`src/rtl/hmmm_pkg.sv`:
```
// Shared types and constants for the HMMM multicycle control sequencer.
// Optional feature macro: HMMM_SINGLE_STEP_EN adds the PAUSE state.
package hmmm_pkg;

    // Instruction register bits [9:6]; every 4-bit value names an opcode.
    typedef enum logic [3:0] {
        OP_HALT  = 4'b0000,
        OP_ADD   = 4'b0001,
        OP_SUB   = 4'b0010,
        OP_STORE = 4'b0011,
        OP_LOAD  = 4'b0100,
        OP_COPY  = 4'b0101,
        OP_NEG   = 4'b0110,
        OP_NOP   = 4'b0111,
        OP_JEQZN = 4'b1000,
        OP_JNEZN = 4'b1001,
        OP_JGTZN = 4'b1010,
        OP_JLTZN = 4'b1011,
        OP_JMP0  = 4'b1100,
        OP_JMP1  = 4'b1101,
        OP_JMP2  = 4'b1110,
        OP_JMP3  = 4'b1111
    } opcode_e;

    // Low two opcode bits of a conditional jump.
    typedef enum logic [1:0] {
        CC_EQZ = 2'b00,
        CC_NEZ = 2'b01,
        CC_GTZ = 2'b10,
        CC_LTZ = 2'b11
    } cc_e;

    typedef enum logic [2:0] {
        S_BOOT   = 3'd0,
        S_FETCH  = 3'd1,
        S_DECODE = 3'd2,
        S_EXEC   = 3'd3,
        S_MEM    = 3'd4,
        S_HALT   = 3'd5,
        S_ERROR  = 3'd6
`ifdef HMMM_SINGLE_STEP_EN
        ,
        S_PAUSE  = 3'd7
`endif
    } state_e;

    // PC source: sequential increment or instr[5:0] zero-extended.
    localparam logic PC_SRC_INC    = 1'b0;
    localparam logic PC_SRC_BRANCH = 1'b1;

    localparam logic WD_SEL_ALU    = 1'b0;
    localparam logic WD_SEL_MEM    = 1'b1;

    localparam logic ALU_OP_ADD    = 1'b0;
    localparam logic ALU_OP_SUB    = 1'b1;

    localparam logic ALU_SRC_ZERO  = 1'b0;
    localparam logic ALU_SRC_RD1   = 1'b1;

    // Opcodes that go through the data-memory phase instead of EXEC.
    function automatic logic is_mem_op(input opcode_e op);
        return (op == OP_STORE) || (op == OP_LOAD);
    endfunction

endpackage

```
`src/rtl/branch_resolve.sv`:
```
// Conditional-jump evaluator: condition code + two's complement value -> taken.
module branch_resolve
    import hmmm_pkg::*;
(
    input  logic [1:0] cc_i,
    input  logic [3:0] br_val_i,
    output logic       taken_o
);

    logic is_zero;
    logic is_neg;

    assign is_zero = (br_val_i == 4'd0);
    assign is_neg  = br_val_i[3];

    // Select the test named by the condition code.
    always_comb begin
        taken_o = 1'b0;
        case (cc_e'(cc_i))
            CC_EQZ:  taken_o = is_zero;
            CC_NEZ:  taken_o = !is_zero;
            CC_GTZ:  taken_o = !is_neg && !is_zero;
            CC_LTZ:  taken_o = is_neg;
            default: taken_o = 1'b0;
        endcase
    end

endmodule

```
`src/rtl/hmmm_mc_sequencer.sv`:
```
// Multicycle control sequencer for the 4-bit HMMM datapath.
// Steps each instruction through FETCH / DECODE / EXEC or MEM, handshakes with
// wait-state memories, and traps to a sticky ERROR state on request timeout.
// Optional feature macro: HMMM_SINGLE_STEP_EN (adds step input and PAUSE state).
module hmmm_mc_sequencer
    import hmmm_pkg::*;
#(
    parameter int TIMEOUT = 15
) (
    input  logic       clk,
    input  logic       reset,
    input  logic       run,
`ifdef HMMM_SINGLE_STEP_EN
    input  logic       step,
`endif
    input  logic [3:0] funct,
    input  logic [3:0] br_val,
    input  logic       imem_ack,
    input  logic       dmem_ack,
    output logic       imem_req,
    output logic       ir_we,
    output logic       pc_we,
    output logic       pc_src,
    output logic       reg_we,
    output logic       wd_sel,
    output logic       alu_op,
    output logic       alu_src,
    output logic       dmem_req,
    output logic       dmem_we,
    output logic       halted,
    output logic       err
);

    localparam logic [7:0] TIMEOUT_C = 8'(TIMEOUT);

    state_e     state_q;
    state_e     state_d;
    state_e     done_state;
    logic [7:0] wait_cnt_q;
    logic [7:0] wait_cnt_d;
    opcode_e    op;
    logic       cond_taken;

    assign op = opcode_e'(funct);

    branch_resolve u_branch_resolve (
        .cc_i     (funct[1:0]),
        .br_val_i (br_val),
        .taken_o  (cond_taken)
    );

    // Where a completed instruction goes next.
    always_comb begin
`ifdef HMMM_SINGLE_STEP_EN
        // A step pulse in the completion cycle skips the PAUSE stop.
        done_state = step ? S_FETCH : S_PAUSE;
`else
        done_state = S_FETCH;
`endif
    end

    // State register and memory wait counter.
    always_ff @(posedge clk or negedge reset) begin
        if (!reset) begin
            state_q    <= S_BOOT;
            wait_cnt_q <= 8'd0;
        end else begin
            // NOTE: non-blocking so every register samples pre-edge values.
            state_q    <= state_d;
            wait_cnt_q <= wait_cnt_d;
        end
    end

    // Next-state logic and all datapath controls, decoded from state, acks and funct.
    always_comb begin
        // NOTE: every output gets a default first so no path infers a latch.
        state_d    = state_q;
        wait_cnt_d = 8'd0;
        imem_req   = 1'b0;
        ir_we      = 1'b0;
        pc_we      = 1'b0;
        pc_src     = PC_SRC_INC;
        reg_we     = 1'b0;
        wd_sel     = WD_SEL_ALU;
        alu_op     = ALU_OP_ADD;
        alu_src    = ALU_SRC_ZERO;
        dmem_req   = 1'b0;
        dmem_we    = 1'b0;
        halted     = 1'b0;
        err        = 1'b0;

        case (state_q)
            S_BOOT: begin
                state_d = S_FETCH;
            end

            S_FETCH: begin
                imem_req = 1'b1;
                // Ack wins over the timeout boundary.
                if (imem_ack) begin
                    ir_we   = 1'b1;
                    state_d = S_DECODE;
                end else if (wait_cnt_q == TIMEOUT_C) begin
                    state_d = S_ERROR;
                end else begin
                    wait_cnt_d = wait_cnt_q + 8'd1;
                end
            end

            S_DECODE: begin
                if (op == OP_HALT) begin
                    state_d = S_HALT;
                end else if (is_mem_op(op)) begin
                    state_d = S_MEM;
                end else begin
                    state_d = S_EXEC;
                end
            end

            S_EXEC: begin
                pc_we   = 1'b1;
                state_d = done_state;
                case (op)
                    OP_ADD: begin
                        reg_we  = 1'b1;
                        alu_op  = ALU_OP_ADD;
                        alu_src = ALU_SRC_RD1;
                    end
                    OP_SUB: begin
                        reg_we  = 1'b1;
                        alu_op  = ALU_OP_SUB;
                        alu_src = ALU_SRC_RD1;
                    end
                    OP_COPY: begin
                        reg_we  = 1'b1;
                        alu_op  = ALU_OP_ADD;
                        alu_src = ALU_SRC_ZERO;
                    end
                    OP_NEG: begin
                        reg_we  = 1'b1;
                        alu_op  = ALU_OP_SUB;
                        alu_src = ALU_SRC_ZERO;
                    end
                    OP_JEQZN, OP_JNEZN, OP_JGTZN, OP_JLTZN: begin
                        pc_src = cond_taken ? PC_SRC_BRANCH : PC_SRC_INC;
                    end
                    OP_JMP0, OP_JMP1, OP_JMP2, OP_JMP3: begin
                        pc_src = PC_SRC_BRANCH;
                    end
                    default: begin
                        // NOP advances the PC only.
                    end
                endcase
            end

            S_MEM: begin
                dmem_req = 1'b1;
                dmem_we  = (op == OP_STORE);
                if (dmem_ack) begin
                    pc_we   = 1'b1;
                    state_d = done_state;
                    if (op == OP_LOAD) begin
                        reg_we = 1'b1;
                        wd_sel = WD_SEL_MEM;
                    end
                end else if (wait_cnt_q == TIMEOUT_C) begin
                    state_d = S_ERROR;
                end else begin
                    wait_cnt_d = wait_cnt_q + 8'd1;
                end
            end

            S_HALT: begin
                halted = 1'b1;
                // Restart at PC+1.
                if (run) begin
                    pc_we   = 1'b1;
                    pc_src  = PC_SRC_INC;
                    state_d = S_FETCH;
                end
            end

            S_ERROR: begin
                // Only reset leaves this state.
                err = 1'b1;
            end

`ifdef HMMM_SINGLE_STEP_EN
            S_PAUSE: begin
                halted = 1'b1;
                if (step) begin
                    state_d = S_FETCH;
                end
            end
`endif

            default: begin
                state_d = S_BOOT;
            end
        endcase
    end

endmodule

```
`config.mk`:
```
export PLATFORM = asap7
export DESIGN_NAME = hmmm_mc_sequencer
export DESIGN_NICKNAME = d
export VERILOG_FILES = /design/src/rtl/hmmm_pkg.sv /design/src/rtl/branch_resolve.sv /design/src/rtl/hmmm_mc_sequencer.sv
export SDC_FILE = /design/constraint.sdc
export NUM_CORES = 1
export LEC_CHECK = 0
export ABC_CLOCK_PERIOD_IN_PS = 594
export BUFFER_PORTS_ARGS = -buffer_cell BUFx2_ASAP7_75t_R
export CORE_MARGIN = 0.5
export CORE_UTILIZATION = 40
export CORNER = WC
export DETAILED_ROUTE_END_ITERATION = 10
export GPL_ROUTABILITY_DRIVEN = 1
export PLACE_DENSITY = 0.73
export SLEW_MARGIN = 15
export SYNTH_ARGS = -nofsm -noshare
export SYNTH_HDL_FRONTEND = slang
export SYNTH_SLANG_ARGS = --single-unit
```
`constraint.sdc`:
```
# times in ps, capacitances in fF
create_clock -name clk -period 594 [get_ports clk]
set_input_delay 118.8 -clock clk [delete_from_list [all_inputs] [get_ports clk]]
set_output_delay 118.8 -clock clk [all_outputs]
set_load 2 [all_outputs]
```
# After elaboration in Yosys (flattened, before gate mapping)
# Index checks and enable logic that the tools add are counted.
# totals
ff_bits,11
input_bits,13
output_inout_bits,12
# classes
add_sub_neg,1
eq_ne,25
muxes,34
n_bitwise,1
reduce_logical,15
# ops
operator,n
equality test 4 bit (second input constant),8
two-way mux 8 bit,3
two-way mux 1 bit,19
two-way mux 3 bit,6
case mux 3 bit (6 select lines),1
case mux 8 bit (2 select lines),1
equality test 4 x 3 -> 1 bit (second input constant),3
OR reduction 4 bit,3
equality test 3 bit (second input constant),3
adder 8 x 1 -> 8 bit (second input constant),1
equality test 4 x 2 -> 1 bit (second input constant),2
equality test 8 x 4 -> 1 bit (second input constant),1
logical NOT 4 bit,2
equality test 3 x 2 -> 1 bit (second input constant),2
OR reduction 2 bit,3
equality test 2 bit (second input constant),2
equality test 4 x 1 -> 1 bit (second input constant),1
case mux 1 bit (2 select lines),2
case mux 1 bit (4 select lines),1
equality test 3 x 1 -> 1 bit (second input constant),1
logical NOT 3 bit,1
case mux 1 bit (3 select lines),1
equality test 2 x 1 -> 1 bit (second input constant),1
logical NOT 1 bit,2
6 further kinds,6

# Depth between registers and ports, before layout
# Gate-level depths: netlist of run 1.
# logic_depth
word_depth,7
mapped_depth,6

# Hierarchy
# A second synthesis of run 1 with hierarchy kept.
# hier_totals
hier_cells,97
hier_area_um2,12.160
# modules_own_cells
module,n_inst,cells_per_inst,area_each_um2,seq_area_each_um2
hmmm_mc_sequencer,1,88,11.431,4.170
branch_resolve,1,9,0.729,0.000

# Least setup slack after synthesis of run 1
# OpenSTA, ideal clock, no wires.
# synth_timing
kind,reg-to-output
start,register state_q[2]
end,output dmem_we
arrival_time_ps,286.4
required_ps,475.2
path_slack_ps,188.8
path_stages_with_launch,5
path_cell_list,DFFASRHQNx1 INVx2 AND3x1 BUFx2 AND5x1
# synth_between
elab_chain_cells,2
# synth_rtl
item,line,source
start: declaration,hmmm_mc_sequencer.sv:36,state_e state_q;
start signal: assignment,hmmm_mc_sequencer.sv:69,state_q <= state_d;
equality test 3 bit,hmmm_mc_sequencer.sv:92,case (state_q)
two-way mux 1 bit,hmmm_mc_sequencer.sv:92,
end: declaration,hmmm_mc_sequencer.sv:29,"output logic dmem_we,"
# Every way passes these cells.

# Final worst setup path of run 1
# layout_timing
start,register state_q[0]
end,output alu_op
# layout_between
elab_chain_cells,2
# layout_rtl
item,line,source
equality test 3 x 2 -> 1 bit,hmmm_mc_sequencer.sv:92,
two-way mux 1 bit,hmmm_mc_sequencer.sv:92,
end: declaration,hmmm_mc_sequencer.sv:26,"output logic alu_op,"
# Every way passes these cells.

==> metrics.csv, run 1 <==
metric;value;unit
proportion of power drawn by flip-flops and latches;0.320;
sum of routed wire length over all layers;209;um
first-pass GRT wire length;367;um
DRT iter0 DRCs;22;
dominant synthesized flop cell;DFFASRHQNx1;
Cell Rows;20;
H-Tree Level Count;1;
Levels on crit path;4;
Post-Route Setup TNS;0;ps
Tightest Hold Check Type;in -> async;
Post-DRT Antenna Nets;0;
number of buffers and inverters on the critical path;2;
number of cells produced by synthesis;97;
Pre-antenna DRT Iters;2;
clock network latency to the later pin of the worst-skew pair;58;ps
YS warnings;1;
final hold slack;59.00;ps
Crit Path Class;reg -> out;
CP startpoint;state_q[0];
summed area of non-filler cells in the final layout;15.40;um^2
# Max-Cap Violations;0;
CP Capture Type;primary output;
number of I/O port buffers;24;
number of failing setup endpoints in the final timing report;0;
Core Box Area;29.16;um^2
combinational share of power;0.522;
pin count of the biggest net entering global routing;12;
worst path required time;475;ps
dpl cell area;15.10;um^2
clock slew seen by the registers of the worst setup and hold paths;30;ps
status;completed;
die height;6.473;um
cell chain of the critical path;INVx1 > AND3x1 > AND4x1 > BUFx2;
P&R area growth vs syn;28.46;%
post-route minimum period;505.1;ps
total via count after detailed routing;996;
total routing usage reported by global routing;0.06860;
starting utilization of the core area;0.4110;
share of final-layout standard cells stronger than drive strength 1;0.3864;
highest net fanout along the worst path;10;
fraction of registers with async set or reset after synthesis;1.000;
DR vias/cell;5.791;
Die Area;41.90;um^2
DRC violation count after routing;0;
max-slew violation count;0;
reg-to-reg startpoint;wait_cnt_q[0];
unrepaired setup endpoints after global routing;no;
Largest stage delay, worst path;136;ps
TritonCTS buffer count;3;
clock sink count;11;
share of the clock period used by the worst path after layout;0.8503;
endpoint arrival time on the critical path;386;ps
hold violation count in the final report;0;
Power Dens Cells;4350;nW/um^2
worst-case clock buffer depth;2;
f_max;1980;MHz
per-cell routed wire length;1.215;um
Synth cell types;30;
sort of element at the start of the critical path;flop;
total of hold buffers inserted after clock tree synthesis;0;
setup slack at placement;126.9;ps
Clk network pwr share;0.158;
net switching component of the power;0.02816;mW
worst reg-to-reg path cell count;4;
Max VDD drop;2267;uV
horizontal die dimension;6.473;um
HPWL after DPL;174.8;um
grt total ovfl;0;
root buffer cell;BUFx2;
number of buffers added for setup after CTS;0;
worst setup skew after layout;3.823;ps
Post-Route Utilization;0.5280;
Switching Fraction;0.4205;
cell leakage power;168.0;nW
Seq/Total Area, Yosys;0.3479;
Relative slew margins;0.6532;
top-level port count;25;
flip-flop and latch count after synthesis;11;
number of global-route vias before repair;944;
Worst Max-Slew Pin Slew;111.0;ps
fin worst setup slack;88.95;ps
Post-layout nets;146;
combined area of all synthesized cells;11.99;um^2
kind of cell adding the most delay to the critical path;flip-flops;
internal power;0.03864;mW
global placement routability congestion;0.5146;
mean instance size in the synthesized netlist;0.1236;um^2
number of diodes;0;
Resized Gates After CTS;0;
CTS tree;done;
slowest cell on the critical path;DFFASRHQNx1;
-- cell usage in the layout (no fill, tap or decap), types with 2 or more instances in the layout --
master       Yosys  final
NAND2x1         10     10
NOR2x1           2      2
AND2x4           2      2
AND3x2           2      2
INVx1           11     11
AND3x1           8      8
AND4x1           5      5
XOR2x2           3      3
DFFASRHQNx1     11     11
AO21x1           6      6
OR4x1            2      2
OAI21x1          2      2
TIEHIx1          1     11
AND2x2           7      7
BUFx2            2     28
INVx2            2      2
OR3x1            8      8
-- stage by stage --
stage	power, mW	cells
after CTS	0.06718	172
final	0.06697	172
after global placement	0.05646	168
after floorplan	0.05035	107
after detailed placement	0.05665	168
after global routing	0.07010	172
-- logic make-up after synthesis --
kind of cell | count (synthesis) | synth area share
xor+xnor | 4 | 0.05353
other cells | 1 | 0.003650
flops | 11 | 0.3479
buf+inv | 17 | 0.07543
simple gates | 50 | 0.3929
compound gates | 14 | 0.1265
-- worst paths after layout --
path / end / slack, ps
max: alu_op / 89
min: wait_cnt_q[3] / 59
max reg2reg: wait_cnt_q[7] / 196
min reg2reg: wait_cnt_q[3] / 104
max in group asynchronous: state_q[1] / 512
min in group clk: wait_cnt_q[3] / 104
-- area by class of cell --
| cell class | count | area [um^2] |
|---|---|---|
| clock buffer | 4 | 0.2916 |
| fill | 189 | 13.76 |
| inverter | 14 | 0.6707 |
| multi-input combinational | 68 | 6.867 |
| sequential | 11 | 4.170 |
| tap | 40 | 1.166 |
| tie | 11 | 0.4811 |
| timing repair buffer | 24 | 1.750 |
-- worst reg2reg max path, stage by stage, from the launching register on --
cell and delay (ps):
DFFASRHQNx1 119, OR4x2 96, OR4x1 72, XOR2x2 56, AND2x4 27
-- flip-flops by register name (all words and copies together) (netlist names) --
register,flops
state_q,3
wait_cnt_q,8
-- layer usage --
| metal | share of wire | wire length [um] | GRT usage | vias up |
|---|---|---|---|---|
| M5 | 0.048 | 10 | 0.03399 | 0 |
| M6 | 0 | 0 | 0 | 0 |
| M3 | 0.51 | 107 | 0.1337 | 50 |
| M7 | 0 | 0 | 0 | - |
| M4 | 0.053 | 11 | 0.01906 | 18 |
| M1 | - | - | - | 392 |
| M2 | 0.38 | 79 | 0.1527 | 536 |
-- power groups by stage --
| stage | logic, mW | clock network [mW] | registers [mW] |
|---|---|---|---|
| floorplan | 0.0310 | 0 | 0.0193 |
| CTS | 0.0351 | 0.0107 | 0.0214 |
| finish | 0.0350 | 0.0106 | 0.0214 |
| detailed placement | 0.0351 | 0 | 0.0216 |
| global route | 0.0368 | 0.0115 | 0.0218 |
| global placement | 0.0348 | 0 | 0.0217 |
-- Yosys cell counts (2+ instances only) --
library cell,count,share of area
OR3x1,8,0.058
AND3x2,2,0.017
OAI21x1,2,0.019
AND2x2,7,0.051
OR4x1,2,0.017
DFFASRHQNx1,11,0.35
AO21x1,6,0.044
AND2x4,2,0.024
AND4x1,5,0.043
AND3x1,8,0.058
INVx1,11,0.040
NOR2x1,2,0.015
XOR2x2,3,0.040
INVx2,2,0.0097
BUFx2,2,0.012
NAND2x1,10,0.073
No activity file was read; power rests on OpenSTA's default activity.
==> run 2, diff against run 1 <==
--- a/config.mk
+++ b/config.mk
@@ -7,12 +7,13 @@
 export LEC_CHECK = 0
 export ABC_CLOCK_PERIOD_IN_PS = 594
 export BUFFER_PORTS_ARGS = -buffer_cell BUFx2_ASAP7_75t_R
-export CORE_MARGIN = 0.5
+export CORE_ASPECT_RATIO = 1.1
 export CORE_UTILIZATION = 40
 export CORNER = WC
 export DETAILED_ROUTE_END_ITERATION = 10
 export GPL_ROUTABILITY_DRIVEN = 1
 export PLACE_DENSITY = 0.73
+export RECOVER_POWER = 50
 export SLEW_MARGIN = 15
 export SYNTH_ARGS = -nofsm -noshare
 export SYNTH_HDL_FRONTEND = slang
==> metrics.csv, run 2 (synthesized netlist as in run 1, its figures left out) <==
metric;value;unit;change
highest net fanout along the worst path;8;;-2
Cell Rows;20;;unchanged
f_max;1932;MHz;-2.4%
Resized Gates After CTS;0;;unchanged
summed area of non-filler cells in the final layout;15.34;um^2;-0.38%
starting utilization of the core area;0.4281;;+0.01712
DRT iter0 DRCs;50;;+130%
die height;7.741;um;+20%
total of hold buffers inserted after clock tree synthesis;0;;unchanged
endpoint arrival time on the critical path;399;ps;+13 ps
TritonCTS buffer count;3;;unchanged
Max VDD drop;2342;uV;+3.4%
top library cells by usage in the layout, fill and taps aside;28 x BUFx2, 13 x INVx1, 11 x DFFASRHQNx1, 11 x TIEHIx1, 10 x NAND2x1;;
Post-DRT Antenna Nets;0;;unchanged
number of global-route vias before repair;976;;+3.4%
DR vias/cell;5.703;;-1.5%
horizontal die dimension;7.219;um;+12%
Crit Path Class;reg -> out;;
dpl cell area;15.10;um^2;unchanged
sort of element at the start of the critical path;flop;;
status;completed;;
HPWL after DPL;185.4;um;+6.1%
first-pass GRT wire length;385;um;+4.9%
H-Tree Level Count;1;;unchanged
Relative slew margins;0.6569;;+0.003703
number of I/O port buffers;24;;unchanged
global placement routability congestion;0.5010;;-2.6%
Pre-antenna DRT Iters;2;;unchanged
Core Box Area;27.99;um^2;-4.0%
routed length on M3;104;um;-2.8%
Tightest Hold Check Type;in -> async;;
grt total ovfl;0;;unchanged
root buffer cell;BUFx2;;
number of flip-flops under the largest register name;8;;unchanged
CTS tree;done;;
unrepaired setup endpoints after global routing;no;;
sum of routed wire length over all layers;220;um;+5.3%
cell leakage power;166.1;nW;-1.1%
share of the clock period used by the worst path after layout;0.8714;;+0.02110
top-level port count;25;;unchanged
Power Dens Cells;4294;nW/um^2;-1.3%
P&R area growth vs syn;27.98;%;
share of final-layout standard cells stronger than drive strength 1;0.3636;;-0.02273
largest registers;wait_cnt_q: 8 flops, state_q: 3 flops;;
worst path required time;475;ps;about the same
total via count after detailed routing;981;;-1.5%
amount of wire on M4 after detailed routing;19;um;+73%
number of failing setup endpoints in the final timing report;0;;unchanged
Post-Route Setup TNS;0;ps;unchanged
clock network latency to the later pin of the worst-skew pair;58;ps;about the same
hold violation count in the final report;0;;unchanged
clock sink count;11;;unchanged
detailed-routing wirelength on M2;78;um;-1.3%
commonest non-fill, non-tap cell in the layout;BUFx2;;
CP Capture Type;primary output;;
number of buffers added for setup after CTS;0;;unchanged
number of diodes;0;;unchanged
# Max-Cap Violations;0;;unchanged
pin count of the biggest net entering global routing;12;;unchanged
Die Area;55.88;um^2;+33%
max-slew violation count;0;;unchanged
total routing usage reported by global routing;0.05285;;-0.01575
register with the most flip-flops;wait_cnt_q;;
Worst Max-Slew Pin Slew;109.8;ps;-1.185 ps
DRC violation count after routing;0;;unchanged
highest metal layer with signal wires;M5;;
Post-layout nets;146;;unchanged
post-route minimum period;517.6;ps;+12.53 ps
worst setup skew after layout;3.755;ps;-0.06862 ps
worst-case clock buffer depth;2;;unchanged
Post-Route Utilization;0.5479;;+0.01992
total chip power;0.06587;mW;-1.6%
per-cell routed wire length;1.279;um;+5.3%
clock slew seen by the registers of the worst setup and hold paths;30;ps;about the same
run 2: cell types whose count changed in the layout (fill, tap and decap cells not counted):
cell    change
AO21x1      +1
AO21x2      -1
INVx1       +2
INVx2       -1
INVx3       -1
run 2: routing by layer:
metal / global-route usage / up-vias
M1: - / 392
M2: 0.1084 / 511
M3: 0.09841 / 60
M4: 0.01989 / 18
M5: 0.03456 / 0
M6: 0 / 0
M7: 0 / -
run 2: critical path, stage by stage (launching register included):
cell and delay [ps]:
DFFASRHQNx1 126, INVx1 54, OR3x1 58, INVx1 34, AND2x4 37, BUFx2 30
run 2: final cells by class:
| class | instances | area (um^2) |
|---|---|---|
| fill | 188 | 12.66 |
| multi-input combinational | 68 | 6.853 |
| sequential | 11 | 4.170 |
| timing repair buffer | 24 | 1.750 |
| tap | 40 | 1.166 |
| inverter | 14 | 0.6269 |
| tie | 11 | 0.4811 |
| clock buffer | 4 | 0.2916 |
run 2: worst paths after layout:
check,from,endpoint,slack [ps],cells after the start
worst max-delay path,state_q[1],ir_we,76,5
worst min-delay path,reset,state_q[2],59,1
worst max register to register,state_q[1],wait_cnt_q[4],163,5
worst min register to register,wait_cnt_q[3],wait_cnt_q[3],104,2
max in group asynchronous,reset,state_q[0],512,1
min in group clk,wait_cnt_q[3],wait_cnt_q[3],104,2
run 2: power breakdown:
group,switching (mW),internal [mW],total (mW)
clock,0.00528,0.00530,0.0106
combinational,0.0169,0.0171,0.0341
sequential,0.00542,0.0157,0.0212
run 2: through the flow:
| step | cells | setup slack [ps] | hold slack (ps) |
|---|---|---|---|
| floorplan | 107 | 188.8 | 90.55 |
| global placement | 168 | 128.8 | 103.5 |
| detailed placement | 168 | 126.4 | 102.6 |
| CTS | 172 | 88.66 | 58.29 |
| global route | 172 | 56.14 | 55.26 |
| finish | 172 | 76.42 | 58.76 |
==> run 3, diff against run 2 <==
==> constraint.sdc (replaced) <==
# times in ps, capacitances in fF
create_clock -name clk -period 594 [get_ports clk]
set_input_delay 89.1 -clock clk [delete_from_list [all_inputs] [get_ports clk]]
set_output_delay 89.1 -clock clk [all_outputs]
set_load 2 [all_outputs]
==> metrics.csv, run 3 (synthesized netlist as in run 1, its figures left out) <==
metric;value;unit;change
grt total ovfl;0;;unchanged
H-Tree Level Count;1;;unchanged
DRC violation count after routing;0;;unchanged
global placement routability congestion;0.4961;;-0.98%
Relative slew margins;0.6584;;+0.001501
P&R area growth vs syn;27.98;%;unchanged
Die Area;55.88;um^2;unchanged
f_max;2054;MHz;+6.3%
reg-to-reg startpoint;state_q[1];;
final hold slack;29.21;ps;-29.55 ps
Cell Rows;20;;unchanged
post-route minimum period;486.9;ps;-30.73 ps
CP startpoint;state_q[1];;
total of hold buffers inserted after clock tree synthesis;0;;unchanged
sort of element at the start of the critical path;flop;;
most used cell, CP;INVx1;;
status;completed;;
Post-layout nets;146;;unchanged
hold violation count in the final report;0;;unchanged
GR Layer Usage M3;0.1035;;+0.005119
clock network latency to the later pin of the worst-skew pair;58;ps;about the same
share of final-layout standard cells stronger than drive strength 1;0.3636;;unchanged
worst path required time;505;ps;+30 ps
HPWL after DPL;189.3;um;+2.1%
endpoint of the lowest-slack register-to-register path;wait_cnt_q[5];;
number of buffers added for setup after CTS;0;;unchanged
Max VDD drop;2349;uV;+0.26%
Crit Path Class;reg -> out;;
number of global-route vias before repair;1011;;+3.6%
slowest cell on the critical path;DFFASRHQNx1;;
starting utilization of the core area;0.4281;;unchanged
Tightest Hold Check Type;in -> async;;
Worst Max-Slew Pin Slew;109.3;ps;-0.4805 ps
Post-DRT Antenna Nets;0;;unchanged
Clk network pwr share;0.162;;about the same
number of I/O port buffers;24;;unchanged
highest-utilization routing layer at the global route stage;M3;;
cell leakage power;166.1;nW;unchanged
internal power;0.03815;mW;about the same
unrepaired setup endpoints after global routing;no;;
root buffer cell;BUFx2;;
die height;7.741;um;unchanged
max-slew violation count;0;;unchanged
worst setup skew after layout;4.364;ps;+0.6090 ps
cell chain of the critical path;INVx1 > OR3x1 > INVx1 > AND2x4 > BUFx2;;
DRT iter0 DRCs;13;;-74%
kind of cell adding the most delay to the critical path;flip-flops;;
register with the most flip-flops;wait_cnt_q;;
pin count of the biggest net entering global routing;12;;unchanged
commonest non-fill, non-tap cell in the layout;BUFx2;;
total routing usage reported by global routing;0.05379;;+0.0009438
clock slew seen by the registers of the worst setup and hold paths;31;ps;about the same
clock sink count;11;;unchanged
Largest stage delay, worst path;125;ps;about the same
# Max-Cap Violations;0;;unchanged
endpoint arrival time on the critical path;398;ps;about the same
number of failing setup endpoints in the final timing report;0;;unchanged
Resized Gates After CTS;0;;unchanged
top library cells by usage in the layout, fill and taps aside;28 x BUFx2, 13 x INVx1, 11 x DFFASRHQNx1, 11 x TIEHIx1, 10 x NAND2x1;;
sum of routed wire length over all layers;230;um;+4.5%
Switching Fraction;0.4210;;+0.002686
Pre-antenna DRT Iters;2;;unchanged
Core Box Area;27.99;um^2;unchanged
per-cell routed wire length;1.337;um;+4.5%
share of the clock period used by the worst path after layout;0.8196;;-0.05174
number of diodes;0;;unchanged
reg2reg setup slack;165;ps;+2 ps
worst-case clock buffer depth;2;;unchanged
number of buffers and inverters on the critical path;3;;unchanged
routing usage on M2;0.1010;;-0.007382
largest registers;wait_cnt_q: 8 flops, state_q: 3 flops;;
net switching component of the power;0.02786;mW;+1.1%
total via count after detailed routing;967;;-1.4%
first-pass GRT wire length;389;um;+1.0%
DR vias/cell;5.622;;-1.4%
M4 global-route usage;0.02295;;+0.003060
proportion of power drawn by flip-flops and latches;0.321;;about the same
worst reg-to-reg path cell count;5;;unchanged
Power Dens Cells;4314;nW/um^2;+0.46%
Post-Route Setup TNS;0;ps;unchanged
highest net fanout along the worst path;8;;unchanged
combinational share of power;0.518;;about the same
CP Capture Type;primary output;;
TritonCTS buffer count;3;;unchanged
horizontal die dimension;7.219;um;unchanged
CTS tree;done;;
number of flip-flops under the largest register name;8;;unchanged
top-level port count;25;;unchanged
run 3: cell counts in the layout (fill, tap and decap cells not counted):
Identical to the previous run, type by type.
run 3: worst max-delay path by stage:
stage	slack [ps]	cells past startpoint	endpoint
after floorplan	215	4	wait_cnt_q[7]
after global placement	188	5	reg_we
after detailed placement	186	5	reg_we
after CTS	117	4	alu_op
after global routing	87	5	ir_we
final	107	5	ir_we
run 3: area by class of cell:
| class | count | area [um^2] |
|---|---|---|
| clock buffers | 4 | 0.2916 |
| fillers | 188 | 12.66 |
| inverters | 14 | 0.6269 |
| multi-input cells | 68 | 6.853 |
| flip-flops and latches | 11 | 4.170 |
| well taps | 40 | 1.166 |
| tie cells | 11 | 0.4811 |
| repair buffers | 24 | 1.750 |
run 3: power groups by stage:
stage                     clock network, mW  logic [mW]  registers [mW]
after CTS                            0.0108      0.0355          0.0214
after global placement                    0      0.0350          0.0217
after global routing                 0.0113      0.0361          0.0216
final                                0.0107      0.0343          0.0212
after detailed placement                  0      0.0354          0.0216
after floorplan                           0      0.0310          0.0193
run 3: layer usage:
metal	part of all wire	wire, um	up-vias
M7	0	0	-
M6	0	0	0
M5	0.083	19	0
M4	0.078	18	16
M3	0.50	115	41
M2	0.33	77	518
M1	-	-	392
run 3: per-stage QoR:
step | setup WS (ps) | power (mW) | area (um^2) | utilization | std cells
final | 107.1 | 0.06617 | 15.34 | 0.5479 | 172
after global routing | 87.37 | 0.06902 | 15.34 | 0.5479 | 172
after CTS | 116.7 | 0.06772 | 15.40 | 0.5500 | 172
after detailed placement | 185.6 | 0.05694 | 15.10 | 0.5396 | 168
after global placement | 187.7 | 0.05662 | 15.10 | 0.5396 | 168
after floorplan | 215.4 | 0.05035 | 12.42 | - | 107
run 3: worst register-to-register path, stage by stage (launching register included):
cell         delay, ps
DFFASRHQNx1        125
INVx1               55
OR3x1               58
INVx1               34
AO21x1              71
AND3x2              60
